## config.mk

```make
export PLATFORM = ihp-sg13g2
export DESIGN_NAME = breath_ctrl
export DESIGN_NICKNAME = d
export VERILOG_FILES = /design/src/rtl/breath_pkg.sv /design/src/rtl/breath_boundary_det.sv /design/src/rtl/breath_ctrl.sv
export SDC_FILE = /design/constraint.sdc
export NUM_CORES = 1
export LEC_CHECK = 0
export BUFFER_PORTS_ARGS = -buffer_cell sg13g2_buf_2
export CORE_UTILIZATION = 64
export CTS_CLUSTER_DIAMETER = 120
export CTS_CLUSTER_SIZE = 6
export DETAILED_ROUTE_END_ITERATION = 6
export PLACE_DENSITY = 0.87
export SETUP_SLACK_MARGIN = 0.15
export SYNTH_ARGS = -nofsm -noshare
export SYNTH_HDL_FRONTEND = slang
export SYNTH_HIERARCHICAL = 1
export SYNTH_SLANG_ARGS = --single-unit
```

## constraint.sdc

```tcl
create_clock -name i_clk -period 4.58 [get_ports i_clk]
set_input_delay 1.374 -clock i_clk [delete_from_list [all_inputs] [get_ports i_clk]]
set_output_delay 1.374 -clock i_clk [all_outputs]
set_load 0.05 [all_outputs]
```

## src/rtl/breath_pkg.sv

```systemverilog
// Shared constants and FSM state codes for the breathing-LED PWM controller.
package breath_pkg;

   localparam int unsigned PHASE_W = 3;
   localparam int unsigned BOUND_W = 8;

   typedef enum logic [PHASE_W-1:0] {
      ST_IDLE    = 3'd0,
      ST_RISE    = 3'd1,
      ST_HOLD_HI = 3'd2,
      ST_FALL    = 3'd3,
      ST_HOLD_LO = 3'd4
   } state_t;

endpackage

```

## src/rtl/breath_boundary_det.sv

```systemverilog
// Detects the PWM period boundary: the pair's phase flag falling from off-count (1) to on-count (0).
module breath_boundary_det (
   input  logic i_clk,
   input  logic i_rst,
   input  logic i_pwm_state,
   output logic o_boundary
);

   logic r_prev_state;

   always_ff @(posedge i_clk or negedge i_rst) begin
      if (!i_rst) r_prev_state <= 1'b0;
      else        r_prev_state <= i_pwm_state;
   end

   assign o_boundary = r_prev_state & ~i_pwm_state;

endmodule

```

## src/rtl/breath_ctrl.sv

```systemverilog
// Breathing-LED duty sequencer driving the upper bounds of a two-counter PWM pair.
// Define BREATH_GAMMA_EN for a squared (gamma) duty map instead of a linear one.
module breath_ctrl
   import breath_pkg::*;
#(
   parameter int unsigned PERIOD   = 200,
   parameter int unsigned MIN_DUTY = 0,
   parameter int unsigned MAX_DUTY = 200,
   parameter int unsigned STEP     = 4,
   parameter int unsigned REPEAT   = 2,
   parameter int unsigned HOLD     = 8
) (
   input  logic               i_clk,
   input  logic               i_rst,
   input  logic               i_en,
   input  logic               i_pwm_state,
   output logic [BOUND_W-1:0] o_ub1,
   output logic [BOUND_W-1:0] o_ub2,
   output logic [PHASE_W-1:0] o_phase,
   output logic               o_busy,
   output logic               o_cycle_done
);

   function automatic logic [BOUND_W-1:0] map_duty(input logic [BOUND_W-1:0] d);
`ifdef BREATH_GAMMA_EN
      logic [2*BOUND_W-1:0] prod;
      prod     = {{BOUND_W{1'b0}}, d} * {{BOUND_W{1'b0}}, d};
      map_duty = prod[2*BOUND_W-1:BOUND_W];
`else
      map_duty = d;
`endif
   endfunction

   localparam logic [BOUND_W-1:0] DUTY_MIN  = BOUND_W'(MIN_DUTY);
   localparam logic [BOUND_W-1:0] DUTY_MAX  = BOUND_W'(MAX_DUTY);
   localparam logic [BOUND_W-1:0] STEP_B    = BOUND_W'(STEP);
   localparam logic [BOUND_W-1:0] PERIOD_B  = BOUND_W'(PERIOD);
   localparam logic [BOUND_W-1:0] REP_LAST  = BOUND_W'(REPEAT - 1);
   localparam logic [BOUND_W-1:0] HOLD_LAST = BOUND_W'(HOLD - 1);
   localparam logic [BOUND_W-1:0] UB1_RST   = map_duty(DUTY_MIN);
   localparam logic [BOUND_W-1:0] UB2_RST   = PERIOD_B - UB1_RST;

   logic               w_boundary;
   state_t             r_state, w_state_nxt;
   logic [BOUND_W-1:0] r_duty, w_duty_nxt;
   logic [BOUND_W-1:0] r_rep_cnt, w_rep_nxt;
   logic [BOUND_W-1:0] r_hold_cnt, w_hold_nxt;
   logic [BOUND_W-1:0] r_ub1, r_ub2, w_ub1_nxt, w_ub2_nxt;
   logic               r_cycle_done, w_done_nxt;
   logic [BOUND_W:0]   w_up;

   breath_boundary_det u_bdet (
      .i_clk       (i_clk),
      .i_rst       (i_rst),
      .i_pwm_state (i_pwm_state),
      .o_boundary  (w_boundary)
   );

   always_ff @(posedge i_clk or negedge i_rst) begin
      if (!i_rst) begin
         r_state      <= ST_IDLE;
         r_duty       <= DUTY_MIN;
         r_rep_cnt    <= '0;
         r_hold_cnt   <= '0;
         r_ub1        <= UB1_RST;
         r_ub2        <= UB2_RST;
         r_cycle_done <= 1'b0;
      end else begin
         r_state      <= w_state_nxt;
         r_duty       <= w_duty_nxt;
         r_rep_cnt    <= w_rep_nxt;
         r_hold_cnt   <= w_hold_nxt;
         r_ub1        <= w_ub1_nxt;
         r_ub2        <= w_ub2_nxt;
         r_cycle_done <= w_done_nxt;
      end
   end

   // Everything holds between boundaries; only the done pulse self-clears.
   always_comb begin
      w_state_nxt = r_state;
      w_duty_nxt  = r_duty;
      w_rep_nxt   = r_rep_cnt;
      w_hold_nxt  = r_hold_cnt;
      w_done_nxt  = 1'b0;
      w_up        = {1'b0, r_duty} + {1'b0, STEP_B};
      if (w_boundary) begin
         if ((r_state != ST_IDLE) && !i_en) begin
            w_state_nxt = ST_IDLE;
            w_duty_nxt  = DUTY_MIN;
            w_rep_nxt   = '0;
            w_hold_nxt  = '0;
         end else begin
            unique case (r_state)
               ST_IDLE: begin
                  if (i_en) begin
                     w_state_nxt = ST_RISE;
                     w_rep_nxt   = '0;
                  end
               end
               ST_RISE: begin
                  if (r_rep_cnt == REP_LAST) begin
                     w_rep_nxt  = '0;
                     w_duty_nxt = (w_up >= {1'b0, DUTY_MAX}) ? DUTY_MAX : w_up[BOUND_W-1:0];
                     if (w_duty_nxt == DUTY_MAX) w_state_nxt = ST_HOLD_HI;
                  end else begin
                     w_rep_nxt = r_rep_cnt + 1'b1;
                  end
               end
               ST_HOLD_HI: begin
                  if (r_hold_cnt == HOLD_LAST) begin
                     w_hold_nxt  = '0;
                     w_state_nxt = ST_FALL;
                  end else begin
                     w_hold_nxt = r_hold_cnt + 1'b1;
                  end
               end
               ST_FALL: begin
                  if (r_rep_cnt == REP_LAST) begin
                     w_rep_nxt  = '0;
                     w_duty_nxt = ({1'b0, r_duty} >= ({1'b0, DUTY_MIN} + {1'b0, STEP_B})) ?
                                  (r_duty - STEP_B) : DUTY_MIN;
                     if (w_duty_nxt == DUTY_MIN) w_state_nxt = ST_HOLD_LO;
                  end else begin
                     w_rep_nxt = r_rep_cnt + 1'b1;
                  end
               end
               ST_HOLD_LO: begin
                  if (r_hold_cnt == HOLD_LAST) begin
                     w_hold_nxt  = '0;
                     w_rep_nxt   = '0;
                     w_done_nxt  = 1'b1;
                     w_state_nxt = ST_RISE;
                  end else begin
                     w_hold_nxt = r_hold_cnt + 1'b1;
                  end
               end
               default: begin
                  w_state_nxt = ST_IDLE;
                  w_duty_nxt  = DUTY_MIN;
                  w_rep_nxt   = '0;
                  w_hold_nxt  = '0;
               end
            endcase
         end
      end
      w_ub1_nxt = w_boundary ? map_duty(w_duty_nxt) : r_ub1;
      w_ub2_nxt = PERIOD_B - w_ub1_nxt;
   end

   assign o_ub1        = r_ub1;
   assign o_ub2        = r_ub2;
   assign o_phase      = r_state;
   assign o_busy       = (r_state != ST_IDLE);
   assign o_cycle_done = r_cycle_done;

endmodule

```

After elaboration in Yosys (flattened, before gate mapping). Index checks and enable logic that the tools add are counted.

Input port bits: 4. Logic and storage cells: 74. Register bits after elaboration: 45.

Multiplexer cells: 29. Bitwise operators: 2. Add/sub/neg operators: 5. Order comparisons: 2. Reduce and logical (&&, ||, !) cells: 12. Equality and inequality tests: 16.

Operators by type and width (number): 8-bit two-way mux (13); 8-bit one-hot mux with 4 select lines (1); 3-bit two-way mux (8); 8-bit one-hot mux with 3 select lines (1); 3-bit != test, second input constant (7); 8-bit by 1-bit adder with 8-bit output, second input constant (2); 8-bit one-hot mux with 2 select lines (1); 3-bit one-hot mux with 5 select lines (1); 8-bit by 3-bit adder with 9-bit output, second input constant (1); 9-bit by 8-bit >= comparator with 1-bit output, second input constant (1); 8-bit by 1-bit == test with 1-bit output, second input constant (1); 8-bit by 3-bit == test with 1-bit output, second input constant (1); 8-bit == test, second input constant (1); 8-bit by 3-bit >= comparator with 1-bit output, second input constant (1); 8-bit logical NOT (1); 8-bit AND reduction (1); 8-bit by 3-bit subtractor with 8-bit output, second input constant (1); 8-bit subtractor, first input constant (1); 3-bit by 2-bit == test with 1-bit output, second input constant (2); 3-bit OR reduction (2); 1-bit two-way mux (4); 4-bit AND reduction (1); 2-bit OR reduction (2); 3-bit by 1-bit == test with 1-bit output, second input constant (1); other kinds (10) (10).

Logic depth before layout (Yosys ltp). Gate-level depths: netlist (run 1).

Word-level depth: 9. Mapped depth: 10.

Cells and area by module. The synthesis (run 1) kept the hierarchy.

Modules (own cells, without submodules): breath_ctrl (seq. area each 2106.5 um^2, instances 1, cells each 322, area each 4730.0 um^2); breath_boundary_det (seq. area each 49.0 um^2, instances 1, cells each 2, area each 61.7 um^2).

Worst setup path before layout (run 1). No wires, ideal clock.

Kind: input to register. From: in i_pwm_state. To: reg r_ub2[7], in the netlist o_ub2[7]. Library setup time: 0.125 ns. Required time: 4.455 ns. Cell stages on the path: 8. Data arrival time: 2.310 ns. Slack: 2.145 ns. Path through: nor2b_2 -> o21ai_1 -> nand2b_1 -> or4_1 -> and4_1 -> and2_1 -> a21oi_2 -> xor2_1.

Word-level cells in the longest chain between the ends: 5.

RTL lines: start: declaration (RTL line breath_ctrl.sv:16) `input logic i_pwm_state,`; 1-bit inverter * (RTL line breath_boundary_det.sv:16) `assign o_boundary = r_prev_state & ~i_pwm_state;`; 1-bit bitwise AND * (RTL line breath_boundary_det.sv:16); 8-bit two-way mux (RTL line breath_ctrl.sv:87) `if (w_boundary) begin`; 8-bit two-way mux * (RTL line breath_ctrl.sv:147) `w_ub1_nxt = w_boundary ? map_duty(w_duty_nxt) : r_ub1;`; 8-bit subtractor * (RTL line breath_ctrl.sv:148) `w_ub2_nxt = PERIOD_B - w_ub1_nxt;`; end signal: assignment (RTL line breath_ctrl.sv:74) `r_ub2 <= w_ub2_nxt;`; end: declaration (RTL line breath_ctrl.sv:48) `logic [BOUND_W-1:0] r_ub1, r_ub2, w_ub1_nxt, w_ub2_nxt;`.

Every way passes the cells marked *; elsewhere a longest branch is shown, timed or not. A chain may end at the register's enable or synchronous reset.

Final worst setup path (run 1).
From: in i_pwm_state. To: reg r_ub2[7], in the netlist o_ub2[7].

Word-level cells in the longest chain between the ends: 5.

RTL lines: 1-bit inverter * (RTL line breath_boundary_det.sv:16); 1-bit bitwise AND * (RTL line breath_boundary_det.sv:16); named net w_boundary (RTL line breath_ctrl.sv:43) `logic w_boundary;`; 8-bit two-way mux (RTL line breath_ctrl.sv:87); 8-bit two-way mux * (RTL line breath_ctrl.sv:147); named net w_ub1_nxt[3] (RTL line breath_ctrl.sv:48); 8-bit subtractor * (RTL line breath_ctrl.sv:148).

The timed path passes the listed nets; every way through them passes the cells marked *.

==> results of run 1 <==
## placed cells by master, fill, tap and decap left out, drive strengths merged
master / instances
a21o: 4
a21oi: 23
a221oi: 5
a22oi: 3
and2: 10
and3: 4
and4: 3
buf: 57
dfrbpq: 44
inv: 24
mux2: 4
nand2: 34
nand2b: 5
nand3: 18
nand3b: 2
nand4: 8
nor2: 32
nor2b: 6
nor3: 12
nor4: 4
o21ai: 47
or2: 3
or3: 2
or4: 3
xnor2: 6
xor2: 3
## per-stage QoR
stage | hold slack (ps) | instances | utilization | cell area (um2) | worst slack, ps
3_3_place_gp | 288 | 353 | 0.699 | 5000 | 1690
3_5_place_dp | 287 | 353 | 0.699 | 5000 | 1530
2_1_floorplan | 270 | 324 | - | 4790 | 2140
4_1_cts | 302 | 366 | 0.720 | 5150 | 1760
5_1_grt | 325 | 366 | 0.720 | 5150 | 1650
6_report | 297 | 366 | 0.720 | 5150 | 1760
## per-layer routing
layer,part of all wire,GRT usage,vias to the layer above
Metal5,0.0034,0,-
Metal4,0.071,0.00129,4
Metal3,0.42,0.124,131
Metal2,0.51,0.222,1093
Metal1,-,-,1237
## path summary, 6_finish.rpt
path,start,endpoint,slack [ps],cells past startpoint
setup / recovery,i_pwm_state,o_ub2[7],1760,10
hold / removal,r_hold_cnt[7],r_hold_cnt[7],300,1
setup reg to reg,u_bdet/r_prev_state,o_ub2[7],2740,9
hold reg to reg,r_hold_cnt[7],r_hold_cnt[7],300,1
max in group asynchronous,i_rst,r_hold_cnt[6],2520,4
min in group asynchronous,i_rst,o_ub2[6],1350,1
## area by class of cell
| class | instances | area (um2) |
|---|---|---|
| inverter | 20 | 109 |
| timing repair buffer | 48 | 392 |
| clock buffer | 9 | 131 |
| fill | 340 | 2000 |
| sequential | 44 | 2160 |
| clock inverter | 4 | 21.8 |
| multi-input combinational | 241 | 2340 |
## power groups by stage
stage	registers, mW	logic, mW	clock network, mW
2_1_floorplan	0.621	0.217	0
3_3_place_gp	0.601	0.307	0
3_5_place_dp	0.603	0.313	0
4_1_cts	0.595	0.314	0.166
5_1_grt	0.598	0.344	0.180
6_report	0.595	0.318	0.161
## cells by family (layout without fill, tap and decap cells)
logic type | after synthesis | count (layout) | share of synthesized area
simple gates | 146 | 146 | 0.279
compound gates | 82 | 82 | 0.166
flops | 44 | 44 | 0.450
xor+xnor | 9 | 9 | 0.0273
buf+inv | 39 | 81 | 0.0621
mux | 4 | 4 | 0.0155
## critical path, cell delays in order
cell and delay [ps]:
sg13g2_buf_2 60, sg13g2_nor2b_2 120, sg13g2_buf_1 220, sg13g2_o21ai_1 270, sg13g2_nor2_1 170, sg13g2_nand4_1 190, sg13g2_nand3_1 130, sg13g2_o21ai_1 160
sg13g2_a21oi_2 100, sg13g2_xor2_1 110
## flip-flops by register name, indices dropped and copies added, names as in the netlist
register	flops
o_cycle_done	1
r_duty	8
o_ub1	7
u_bdet/r_prev_state	1
r_rep_cnt	8
r_hold_cnt	8
o_ub2	8
o_phase	3
==> metrics.sh, run 1 <==
OUTCOME='finished, final reports clean'
GROUTE.USAGE.OVERALL=0.0839
REGISTER_AREA_SHARE_AFTER_SYNTHESIS=0.450
YOSYSTOPAREACELLSHARE=0.450
ROUTEDLENGTHMETAL2_UM=4380
CLKLATENCYLATEPIN_PS=230
POST_DRT_WL_PER_CELL_UM=23.5
NETSWITCHINGPOWER_mW=0.330
SYNTH.LIB_CELLS_USED.DISTINCT=35
SYN-CELL-AREA_MM2=0.00479
TRITONCTS='built'
RSZ0062_AT_GRT='false'
CELL_AREA_POWER_DENSITY_mW_PER_MM2=209
VIAS_PER_CELL=6.73
POST-SYNTH-TOP-COUNT-CELL='sg13g2_o21ai_1'
TIMING_MAX_TRANSITION_VIOLATIONS_FINAL=0
ARRIVAL_PS=2930
SYN-NUM-NETS=328
DRV.MAX_CAP_VIOLATION_COUNT=0
DIE_X_UM=122
FLOORPLAN.ROWS=22
CELLLEAKAGEPOWER_nW=150
DESIGN.DIE.AREA_MM2=0.0148
NWELLTAPS=0
VDD_DROP_MAX_V=0.00171
REPORT.FINAL.HOLD_VIOL_COUNT=0
NUMBER_OF_DRC_MARKERS_AFTER_THE_INITIAL_DETAILED_ROUTE_ITERATION=188
FIRST_GLOBAL_VIAS=2346
INITIAL_UTIL=0.671
POWER.SWITCHING_FRACTION=0.307
LARGEST_CELLS_BY_AREA_AFTER_SYNTHESIS='sg13g2_dfrbpq_1 45%, sg13g2_o21ai_1 8.9%, sg13g2_nand2_1 5.1%'
SLEW_HEADROOM=0.820
FIRST_PASS_ITERS=4
FIN_CRIT_PS=2820
CLOCK_POWER_SHARE=0.150
GLOBAL_ROUTE.OVERFLOW_TOTAL=0
POST-ROUTE-DRC-COUNT=0
BUFFER_PORTS.INSERTED=24
SYN_TO_FINAL_GROWTH_PCT=7.42
CLOCK_TREE.BUFFER_DEPTH=2
GRT_PASS1_WL_UM=13800
CELL_INTERNAL_PWR_mW=0.744
WORST_SETUP_PATH_END_KIND='register'
SYNTH-WARNING-COUNT=4
ROUTED_WL_UM=8590
COMBPWRFRAC=0.296
POST-CTS-SETUP-BUFFERS=0
MAXIMUM_NUMBER_OF_PINS_ON_ONE_NET_BEFORE_GLOBAL_ROUTE_REPAIR=9
METAL3_LENGTH_UM=3570
DETAILROUTE.VIA_COUNT=2465
CLK_ROOT_BUFFER_CELL='sg13g2_buf_4'
PATH_CLASS='primary input to register'
CRITICAL_PATH.MAX_FANOUT=8
WL_METAL4_UM=610
IOPINCOUNT=25
SEQUENTIAL_CELL_FRACTION_OF_TOTAL_POWER=0.554
CTS_MADE_BUFFERS=9
WORST_SETUP_PATH_START_KIND='primary input'
DP.FINAL_HPWL_UM=6480
LAYOUT_NET_COUNT=368
DIE_BOUNDARY_HEIGHT_UM=122
TIMING.FINAL.SETUP_VIOLATIONS=0
NETLIST_INSTANCES=324
MAX_SLEW.WORST_PIN.SLEW_PS=451
FINALCRITPERIODSHARE=0.617
CLOCK.FMAX_GHz=0.354
YOSYS-TOP-CELLS-COUNT='47 x sg13g2_o21ai_1, 44 x sg13g2_dfrbpq_1, 34 x sg13g2_nand2_1'
TRITONCTS_NUM_SINKS=44
PLACEABLECOREAREA_MM2=0.00715
GP_CONGESTION=0.467
ANTENNA_CELLS_INSERTED=0
ROUTE.ANTENNA.REMAINING_NETS=0
COUNT_OF_HOLD_BUFFERS_INSERTED_BY_POST_CTS_REPAIR=0
POST_CTS_RESIZE_COUNT=0
FINCLKSKEW_PS=4.34
CTSHTREEMAXLEVEL=3
SYNTH_TOP_FLOP_CELL='sg13g2_dfrbpq_1'
LAYOUT-DRIVE-GT1-SHARE=0.115
TIMING.CRITICAL_PATH.REQUIRED_PS=4680
P_TOTAL_mW=1.07
CLASS_OF_THE_WORST_HOLD_PATH='register to register'
SYNTH_LARGEST_AREA_CELL='sg13g2_dfrbpq_1'
SYN_AREA_PER_CELL_UM2=14.8
POSTSYNTHREGISTERBITS=44
FANOUT_VIOLATIONS=0
CLOCK_PIN_SLEW_ON_THE_WORST_SETUP_AND_HOLD_PATHS_PS=40
FIN_SETUP_TNS_PS=0
NUMBER_OF_ANTENNA_VIOLATIONS_AT_THE_FIRST_CHECK_IN_GLOBAL_ROUTING=0
Power figures use the tool's default switching activity.
==> run 2, diff against run 1 <==
--- a/config.mk
+++ b/config.mk
@@ -6,11 +6,12 @@
 export NUM_CORES = 1
 export LEC_CHECK = 0
 export BUFFER_PORTS_ARGS = -buffer_cell sg13g2_buf_2
-export CORE_UTILIZATION = 64
+export CORE_ASPECT_RATIO = 2
+export CORE_UTILIZATION = 60
 export CTS_CLUSTER_DIAMETER = 120
 export CTS_CLUSTER_SIZE = 6
 export DETAILED_ROUTE_END_ITERATION = 6
-export PLACE_DENSITY = 0.87
+export PLACE_DENSITY = 0.82
 export SETUP_SLACK_MARGIN = 0.15
 export SYNTH_ARGS = -nofsm -noshare
 export SYNTH_HDL_FRONTEND = slang
==> constraint.sdc (replaced) <==
create_clock -name i_clk -period 2.6 [get_ports i_clk]
set_input_delay 0.78 -clock i_clk [delete_from_list [all_inputs] [get_ports i_clk]]
set_output_delay 0.78 -clock i_clk [all_outputs]
set_load 0.05 [all_outputs]
==> run 2 against run 1 <==
Against the previous run: final cell count up 0.82%; via count fell by 0.73%; sequential share of layout area decreased by 0.18 points; die area is 7.3% higher; sequential cell count stayed put; non-clock buffer count is 3 higher; clock power rose by 72%; core utilization shrank 6.1 points; count of clock-buffer cells in the layout is the same; final area rose by 0.42%; largest power group unchanged; highest routed layer unchanged.
==> metrics.sh, run 2 (synthesized netlist as in run 1, its figures left out) <==
HOLD_PATH_STARTPOINT='r_hold_cnt[7]'  # unchanged
SEQUENTIAL_CELL_FRACTION_OF_TOTAL_POWER=0.561  # was 0.554
COMMONEST_CELLS_AFTER_ROUTING_FILL_AND_TAPS_ASIDE='47 x sg13g2_o21ai_1, 44 x sg13g2_dfrbpq_1, 34 x sg13g2_nand2_1'  # unchanged
NUMBER_OF_ANTENNA_VIOLATIONS_AT_THE_FIRST_CHECK_IN_GLOBAL_ROUTING=0  # unchanged
GLOBAL_ROUTE.OVERFLOW_TOTAL=0  # unchanged
ANTENNA_CELLS_INSERTED=0  # unchanged
PLACEABLECOREAREA_MM2=0.00784  # was 0.00715 mm2
DIE_X_UM=98.2  # was 122 um
CTS_MADE_BUFFERS=9  # unchanged
HIGHEST-SIGNAL-LAYER='Metal5'  # unchanged
VDD_DROP_MAX_V=0.00395  # was 0.00171 V
ARRIVAL_PS=2080  # was 2930 ps
DRV.MAX_CAP_VIOLATION_COUNT=0  # unchanged
CTSHTREEMAXLEVEL=3  # unchanged
FIN_SETUP_TNS_PS=0  # unchanged
FILLERS=416  # was 340
TIMING_MAX_TRANSITION_VIOLATIONS_FINAL=0  # unchanged
FIRST_PASS_ITERS=4  # unchanged
CELL_INTERNAL_PWR_mW=1.31  # was 0.744 mW
MAXIMUM_NUMBER_OF_PINS_ON_ONE_NET_BEFORE_GLOBAL_ROUTE_REPAIR=9  # unchanged
TIMING.FINAL.SETUP_VIOLATIONS=0  # unchanged
COMBPWRFRAC=0.291  # was 0.296
WL_METAL4_UM=695  # was 610 um
IOPINCOUNT=25  # unchanged
COUNT_OF_HOLD_BUFFERS_INSERTED_BY_POST_CTS_REPAIR=0  # unchanged
RR_STARTPOINT='o_phase[1]'  # was u_bdet/r_prev_state
BUFFER_PORTS.INSERTED=24  # unchanged
CLKLATENCYLATEPIN_PS=230  # about the same
FINCLKSKEW_PS=6.38  # was 4.34 ps
FANOUT_VIOLATIONS=0  # unchanged
FIRST_GLOBAL_VIAS=2315  # was 2,346
SLEW_HEADROOM=0.822  # was 0.820
CRIT-REG2REG-CAPTURE='o_ub2[6]'  # was o_ub2[7]
ROUTEDLENGTHMETAL2_UM=5010  # was 4380 um
WORST_SETUP_PATH_END_KIND='register'  # unchanged
ROUTED_WL_UM=8530  # was 8590 um
INITIAL_UTIL=0.611  # was 0.671
CELL_AREA_POWER_DENSITY_mW_PER_MM2=363  # was 209 mW/mm2
CLOCK_POWER_SHARE=0.148  # was 0.150
RSZ0062_AT_GRT='false'  # unchanged
DIE_BOUNDARY_HEIGHT_UM=161  # was 122 um
POST_DRT_WL_PER_CELL_UM=23.1  # was 23.5 um
WORST_SETUP_PATH_START_KIND='primary input'  # unchanged
SEQCELLAREA_MM2=0.00216  # unchanged
LAYOUT-DRIVE-GT1-SHARE=0.114  # was 0.115
DP.FINAL_HPWL_UM=6730  # was 6480 um
POST-ROUTE-DRC-COUNT=0  # unchanged
NWELLTAPS=0  # unchanged
TRITONCTS='built'  # unchanged
DETAILROUTE.VIA_COUNT=2447  # was 2,465
VIAS_PER_CELL=6.63  # was 6.73
SYN_TO_FINAL_GROWTH_PCT=7.88  # was 7.42%
TRITONCTS_NUM_SINKS=44  # unchanged
GRT_PASS1_WL_UM=14200  # was 13,800 um
CLASS_OF_THE_WORST_HOLD_PATH='register to register'  # unchanged
R2R_SETUP_SLACK_PS=770  # was 2740 ps
HOLDPATHEND='r_hold_cnt[7]'  # unchanged
GROUTE.USAGE.OVERALL=0.0818  # was 0.0839
FINALCRITPERIODSHARE=0.759
CLK_ROOT_BUFFER_CELL='sg13g2_buf_4'  # unchanged
NETSWITCHINGPOWER_mW=0.565  # was 0.330 mW
MAX_SLEW.WORST_PIN.SLEW_PS=446  # was 451 ps
POWER.SWITCHING_FRACTION=0.301  # was 0.307
MULTIINPUTGATEAREA_MM2=0.00234  # unchanged
POST-CTS-SETUP-BUFFERS=0  # unchanged
CELLLEAKAGEPOWER_nW=188  # was 150 nW
CRITICAL_PATH.MAX_FANOUT=7  # was 8
ROUTE.ANTENNA.REMAINING_NETS=0  # unchanged
METAL3_LENGTH_UM=2820  # was 3570 um
FLOORPLAN.ROWS=33  # was 22
WHS_PATH_CELLS=1  # unchanged
PATH_CLASS='primary input to register'  # unchanged
FIN_CRIT_PS=1970
NUMBER_OF_DRC_MARKERS_AFTER_THE_INITIAL_DETAILED_ROUTE_ITERATION=158  # was 188
WORSTREGTOREGCELLS=10  # was 9
POST_CTS_RESIZE_COUNT=0  # unchanged
MOSTFREQUENTLAYOUTCELL='sg13g2_o21ai_1'  # unchanged
CLOCK_TREE.BUFFER_DEPTH=2  # unchanged
DESIGN.DIE.AREA_MM2=0.0158  # was 0.0148 mm2
CLOCK.FMAX_GHz=0.506
LAYOUT_NET_COUNT=371  # was 368
CLOCK_PIN_SLEW_ON_THE_WORST_SETUP_AND_HOLD_PATHS_PS=40  # about the same
REPORT.FINAL.HOLD_VIOL_COUNT=0  # unchanged
OUTCOME='finished, final reports clean'  # unchanged
GP_CONGESTION=0.491  # was 0.467
POST_ROUTE_WORST_HOLD_SLACK_PS=303  # was 297 ps
TIMING.CRITICAL_PATH.REQUIRED_PS=2700  # was 4680 ps
-- run 2: cell count changes in the layout (fill, tap and decap cells not counted) --
cell / before / now
sg13g2_buf_1: 24 / 27
-- run 2: how the worst max path moves through the flow --
stage / from / endpoint / slack (ps) / cells past startpoint
final: i_en / o_ub2[6] / 630 / 8
after global routing: i_en / o_ub2[6] / 530 / 8
after CTS: i_en / o_ub2[6] / 650 / 8
after detailed placement: i_en / o_ub2[6] / 420 / 8
after global placement: i_en / o_ub2[7] / 450 / 8
after floorplan: i_pwm_state / o_ub2[7] / 760 / 8
-- run 2: critical path: stages --
cell,delay (ps)
sg13g2_buf_2,70
sg13g2_o21ai_1,350
sg13g2_nor2_1,160
sg13g2_nand3b_1,100
sg13g2_nand3_1,120
sg13g2_o21ai_1,280
sg13g2_nand2_1,110
sg13g2_xnor2_1,110
-- run 2: final cells by class --
| cell class | instances | share of cell area |
|---|---|---|
| clock buffer | 9 | 0.0253 |
| clock inverter | 4 | 0.00421 |
| inverter | 20 | 0.0211 |
| multi-input combinational | 241 | 0.452 |
| sequential | 44 | 0.417 |
| timing repair buffer | 51 | 0.0800 |
-- run 2: layer usage --
metal / global-route usage / up-vias
Metal4: 0.00972 / 2
Metal1: - / 1247
Metal3: 0.0942 / 107
Metal5: 0 / -
Metal2: 0.241 / 1091
-- run 2: metrics by stage --
step | cells | area (um2) | power, mW | utilization | setup WS (ps)
floorplan | 324 | 4790 | 1.48 | - | 759
global route | 369 | 5170 | 1.98 | 0.659 | 527
finish | 369 | 5170 | 1.88 | 0.659 | 625
global placement | 356 | 5020 | 1.60 | 0.640 | 449
detailed placement | 356 | 5020 | 1.61 | 0.640 | 416
CTS | 369 | 5170 | 1.88 | 0.659 | 650
-- run 2: power by group through the flow --
stage	Sequential [mW]	Combinational, mW	Clock [mW]
2_1_floorplan	1.09	0.383	0
5_1_grt	1.06	0.605	0.312
3_5_place_dp	1.07	0.542	0
4_1_cts	1.05	0.544	0.285
6_report	1.05	0.547	0.277
3_3_place_gp	1.06	0.534	0
==> run 3, diff against run 2 <==
--- a/config.mk
+++ b/config.mk
@@ -7,11 +7,11 @@
 export LEC_CHECK = 0
 export BUFFER_PORTS_ARGS = -buffer_cell sg13g2_buf_2
 export CORE_ASPECT_RATIO = 2
-export CORE_UTILIZATION = 60
+export CORE_UTILIZATION = 54
 export CTS_CLUSTER_DIAMETER = 120
 export CTS_CLUSTER_SIZE = 6
 export DETAILED_ROUTE_END_ITERATION = 6
-export PLACE_DENSITY = 0.82
+export PLACE_DENSITY = 0.78
 export SETUP_SLACK_MARGIN = 0.15
 export SYNTH_ARGS = -nofsm -noshare
 export SYNTH_HDL_FRONTEND = slang
==> constraint.sdc (replaced) <==
create_clock -name i_clk -period 1.6 [get_ports i_clk]
set_input_delay 0.48 -clock i_clk [delete_from_list [all_inputs] [get_ports i_clk]]
set_output_delay 0.48 -clock i_clk [all_outputs]
set_load 0.05 [all_outputs]
==> run 3 against run 2 <==
Against the previous run: critical path depth grew 2; non-clock buffer count grew 55; wire length grew 9.9%; first-iteration DRC count grew 34%; worst setup slack lost 510 ps; clock skew grew 2.2 ps; via count grew 9.1%; worst hold slack gained 6.1 ps; power grew 75%; sequential cell count is the same; count of clock-buffer cells in the layout grew 3.
==> metrics.sh, run 3 (synthesized netlist as in run 1, its figures left out) <==
REPORT.FINAL.HOLD_VIOL_COUNT=0  # unchanged
MAX_SLEW.WORST_PIN.SLEW_PS=222  # was 446 ps
WORST_SETUP_PATH_START_KIND='register'  # was primary input
SLEW_HEADROOM=0.911  # was 0.822
GRT_PASS1_WL_UM=15600  # was 14,200 um
PATH_CLASS='register to register'  # was primary input to register
COMMONEST_CELLS_AFTER_ROUTING_FILL_AND_TAPS_ASIDE='62 x sg13g2_buf_1, 47 x sg13g2_o21ai_1, 42 x sg13g2_buf_2'  # was 47 x sg13g2_o21ai_1, 44 x sg13g2_dfrbpq_1, 34 x sg13g2_nand2_1
FIRST_PASS_ITERS=4  # unchanged
CELLLEAKAGEPOWER_nW=198  # was 188 nW
CTSHTREEMAXLEVEL=3  # unchanged
SEQCELLAREA_MM2=0.00217  # was 0.00216 mm2
TIMING.FINAL.SETUP_VIOLATIONS=0  # unchanged
RSZ0062_AT_GRT='true'  # was false
FINAL_CRITICAL_PATH_SETUP_SLACK_PS=118  # was 625 ps
PLACE_AREA_MM2=0.00534  # was 0.00502 mm2
ANTENNA_CELLS_INSERTED=0  # unchanged
CLASS_OF_THE_WORST_HOLD_PATH='register to register'  # unchanged
ROUTEDLENGTHMETAL2_UM=5560  # was 5010 um
TRITONCTS='built'  # unchanged
CLKLATENCYLATEPIN_PS=230  # about the same
CLOCK_PIN_SLEW_ON_THE_WORST_SETUP_AND_HOLD_PATHS_PS=50  # was 40 ps
NWELLTAPS=0  # unchanged
WORSTREGTOREGCELLS=10  # unchanged
RR_STARTPOINT='r_rep_cnt[6]'  # was o_phase[1]
DETAILROUTE.VIA_COUNT=2669  # was 2,447
TIMING_MAX_TRANSITION_VIOLATIONS_FINAL=0  # unchanged
GP_CONGESTION=0.467  # was 0.491
MULTIINPUTGATEAREA_MM2=0.00240  # was 0.00234 mm2
FINALCRITPERIODSHARE=0.926
CRITICAL_PATH.MAX_FANOUT=4  # was 7
ARRIVAL_PS=1580  # was 2080 ps
GROUTE.USAGE.OVERALL=0.0813  # was 0.0818
CRIT_PATH_END='o_ub2[7]'  # was o_ub2[6]
ROUTE.ANTENNA.REMAINING_NETS=0  # unchanged
FILLERS=445  # was 416
BUFFER_PORTS.INSERTED=24  # unchanged
CLOCK.FMAX_GHz=0.675
FIN_CRIT_PS=1480
FANOUT_VIOLATIONS=0  # unchanged
FINCLKSKEW_PS=8.62  # was 6.38 ps
TRITONCTS_NUM_SINKS=44  # unchanged
CLK_ROOT_BUFFER_CELL='sg13g2_buf_4'  # unchanged
LAYOUT-DRIVE-GT1-SHARE=0.192  # was 0.114
DP.FINAL_HPWL_UM=7380  # was 6730 um
OUTCOME='finished, final reports clean'  # unchanged
VIAS_PER_CELL=6.25  # was 6.63
CRIT-REG2REG-CAPTURE='o_ub2[7]'  # was o_ub2[6]
P_TOTAL_mW=3.28  # was 1.88 mW
CLOCK_TREE.BUFFER_DEPTH=2  # unchanged
INITIAL_UTIL=0.563  # was 0.611
DIE_BOUNDARY_HEIGHT_UM=168  # was 161 um
FINAL_DESIGN_AREA_NO_FILL_MM2=0.00576  # was 0.00517 mm2
FIRST_GLOBAL_VIAS=2490  # was 2,315
NUMBER_OF_DRC_MARKERS_AFTER_THE_INITIAL_DETAILED_ROUTE_ITERATION=212  # was 158
MAXIMUM_NUMBER_OF_PINS_ON_ONE_NET_BEFORE_GLOBAL_ROUTE_REPAIR=9  # unchanged
MOSTFREQUENTLAYOUTCELL='sg13g2_buf_1'  # was sg13g2_o21ai_1
POST-ROUTE-DRC-COUNT=0  # unchanged
DRV.MAX_CAP_VIOLATION_COUNT=0  # unchanged
CELL_AREA_POWER_DENSITY_mW_PER_MM2=570  # was 363 mW/mm2
ROUTED_WL_UM=9370  # was 8530 um
NUMBER_OF_ANTENNA_VIOLATIONS_AT_THE_FIRST_CHECK_IN_GLOBAL_ROUTING=0  # unchanged
R2R_SETUP_SLACK_PS=120  # was 770 ps
FLOORPLAN.ROWS=34  # was 33
WL_METAL4_UM=851  # was 695 um
WORSTSETUPSTARTPOINT='r_rep_cnt[6]'  # was i_en
GLOBAL_ROUTE.OVERFLOW_TOTAL=0  # unchanged
VDD_DROP_MAX_V=0.00674  # was 0.00395 V
SYN_TO_FINAL_GROWTH_PCT=20.1  # was 7.88%
DIE_X_UM=102  # was 98.2 um
TIMING.CRITICAL_PATH.REQUIRED_PS=1700  # was 2700 ps
LAYOUT_NET_COUNT=426  # was 371
METAL3_LENGTH_UM=2960  # was 2820 um
WORST_SETUP_PATH_END_KIND='register'  # unchanged
PLACEABLECOREAREA_MM2=0.00851  # was 0.00784 mm2
IOPINCOUNT=25  # unchanged
POST_DRT_WL_PER_CELL_UM=21.9  # was 23.1 um
DESIGN.DIE.AREA_MM2=0.0171  # was 0.0158 mm2
PLACE_WS_PS=-71.0  # was 416 ps
CTS_MADE_BUFFERS=9  # unchanged
## run 3: cell count changes in the layout (fill, tap and decap cells not counted), sizes merged
| cell | before | now |
|---|---|---|
| buf | 60 | 118 |
## run 3: through the flow
stage | hold slack [ps] | utilization | TNS (ps) | instances
6_report | 309 | 0.676 | 0 | 427
5_1_grt | 312 | 0.676 | -10.8 | 427
4_1_cts | 313 | 0.664 | 0 | 422
3_5_place_dp | 301 | 0.628 | -349 | 395
3_3_place_gp | 289 | 0.628 | 0 | 395
2_1_floorplan | 270 | - | 0 | 324
## run 3: worst min-delay path by stage
| stage | to | slack [ps] | cells after the start | startpoint |
|---|---|---|---|---|
| CTS | r_rep_cnt[5] | 310 | 1 | r_rep_cnt[5] |
| global route | u_bdet/r_prev_state | 310 | 1 | i_pwm_state |
| detailed placement | r_hold_cnt[5] | 300 | 1 | r_hold_cnt[5] |
| finish | r_hold_cnt[5] | 310 | 1 | r_hold_cnt[5] |
| floorplan | r_hold_cnt[7] | 270 | 1 | r_hold_cnt[7] |
| global placement | r_hold_cnt[7] | 290 | 1 | r_hold_cnt[7] |
## run 3: metal layers
layer   global-route usage  part of all wire
Metal4             0.00343             0.091
Metal3              0.0896              0.32
Metal2               0.258              0.59
Metal5                   0                 0
## run 3: power breakdown
part	total, mW	switching (mW)	internal, mW
clock network	0.484	0.249	0.235
logic	1.09	0.673	0.414
registers	1.71	0.0684	1.64
## run 3: timing repair
item,in CTS,in global routing
pin swaps,17,13
hold buffers,0,0
resized for setup,12,17
setup buffers,11,5
setup endpoints to repair,11,18
## run 3: cell type report
| class | instances | area share |
|---|---|---|
| inverter | 20 | 0.0189 |
| clock inverter | 4 | 0.00378 |
| sequential | 44 | 0.376 |
| multi-input combinational | 241 | 0.417 |
| timing repair buffer | 106 | 0.158 |
| clock buffer | 12 | 0.0265 |
## run 3: worst max-delay path, stage by stage, from the launching register on
cell and delay, ps:
sg13g2_dfrbpq_1 190, sg13g2_nor4_2 170, sg13g2_nand3_1 130, sg13g2_buf_2 130, sg13g2_nor2_2 90, sg13g2_nand4_1 190
sg13g2_nand3_1 100, sg13g2_o21ai_1 60, sg13g2_buf_2 110, sg13g2_a21oi_2 80, sg13g2_xor2_1 110
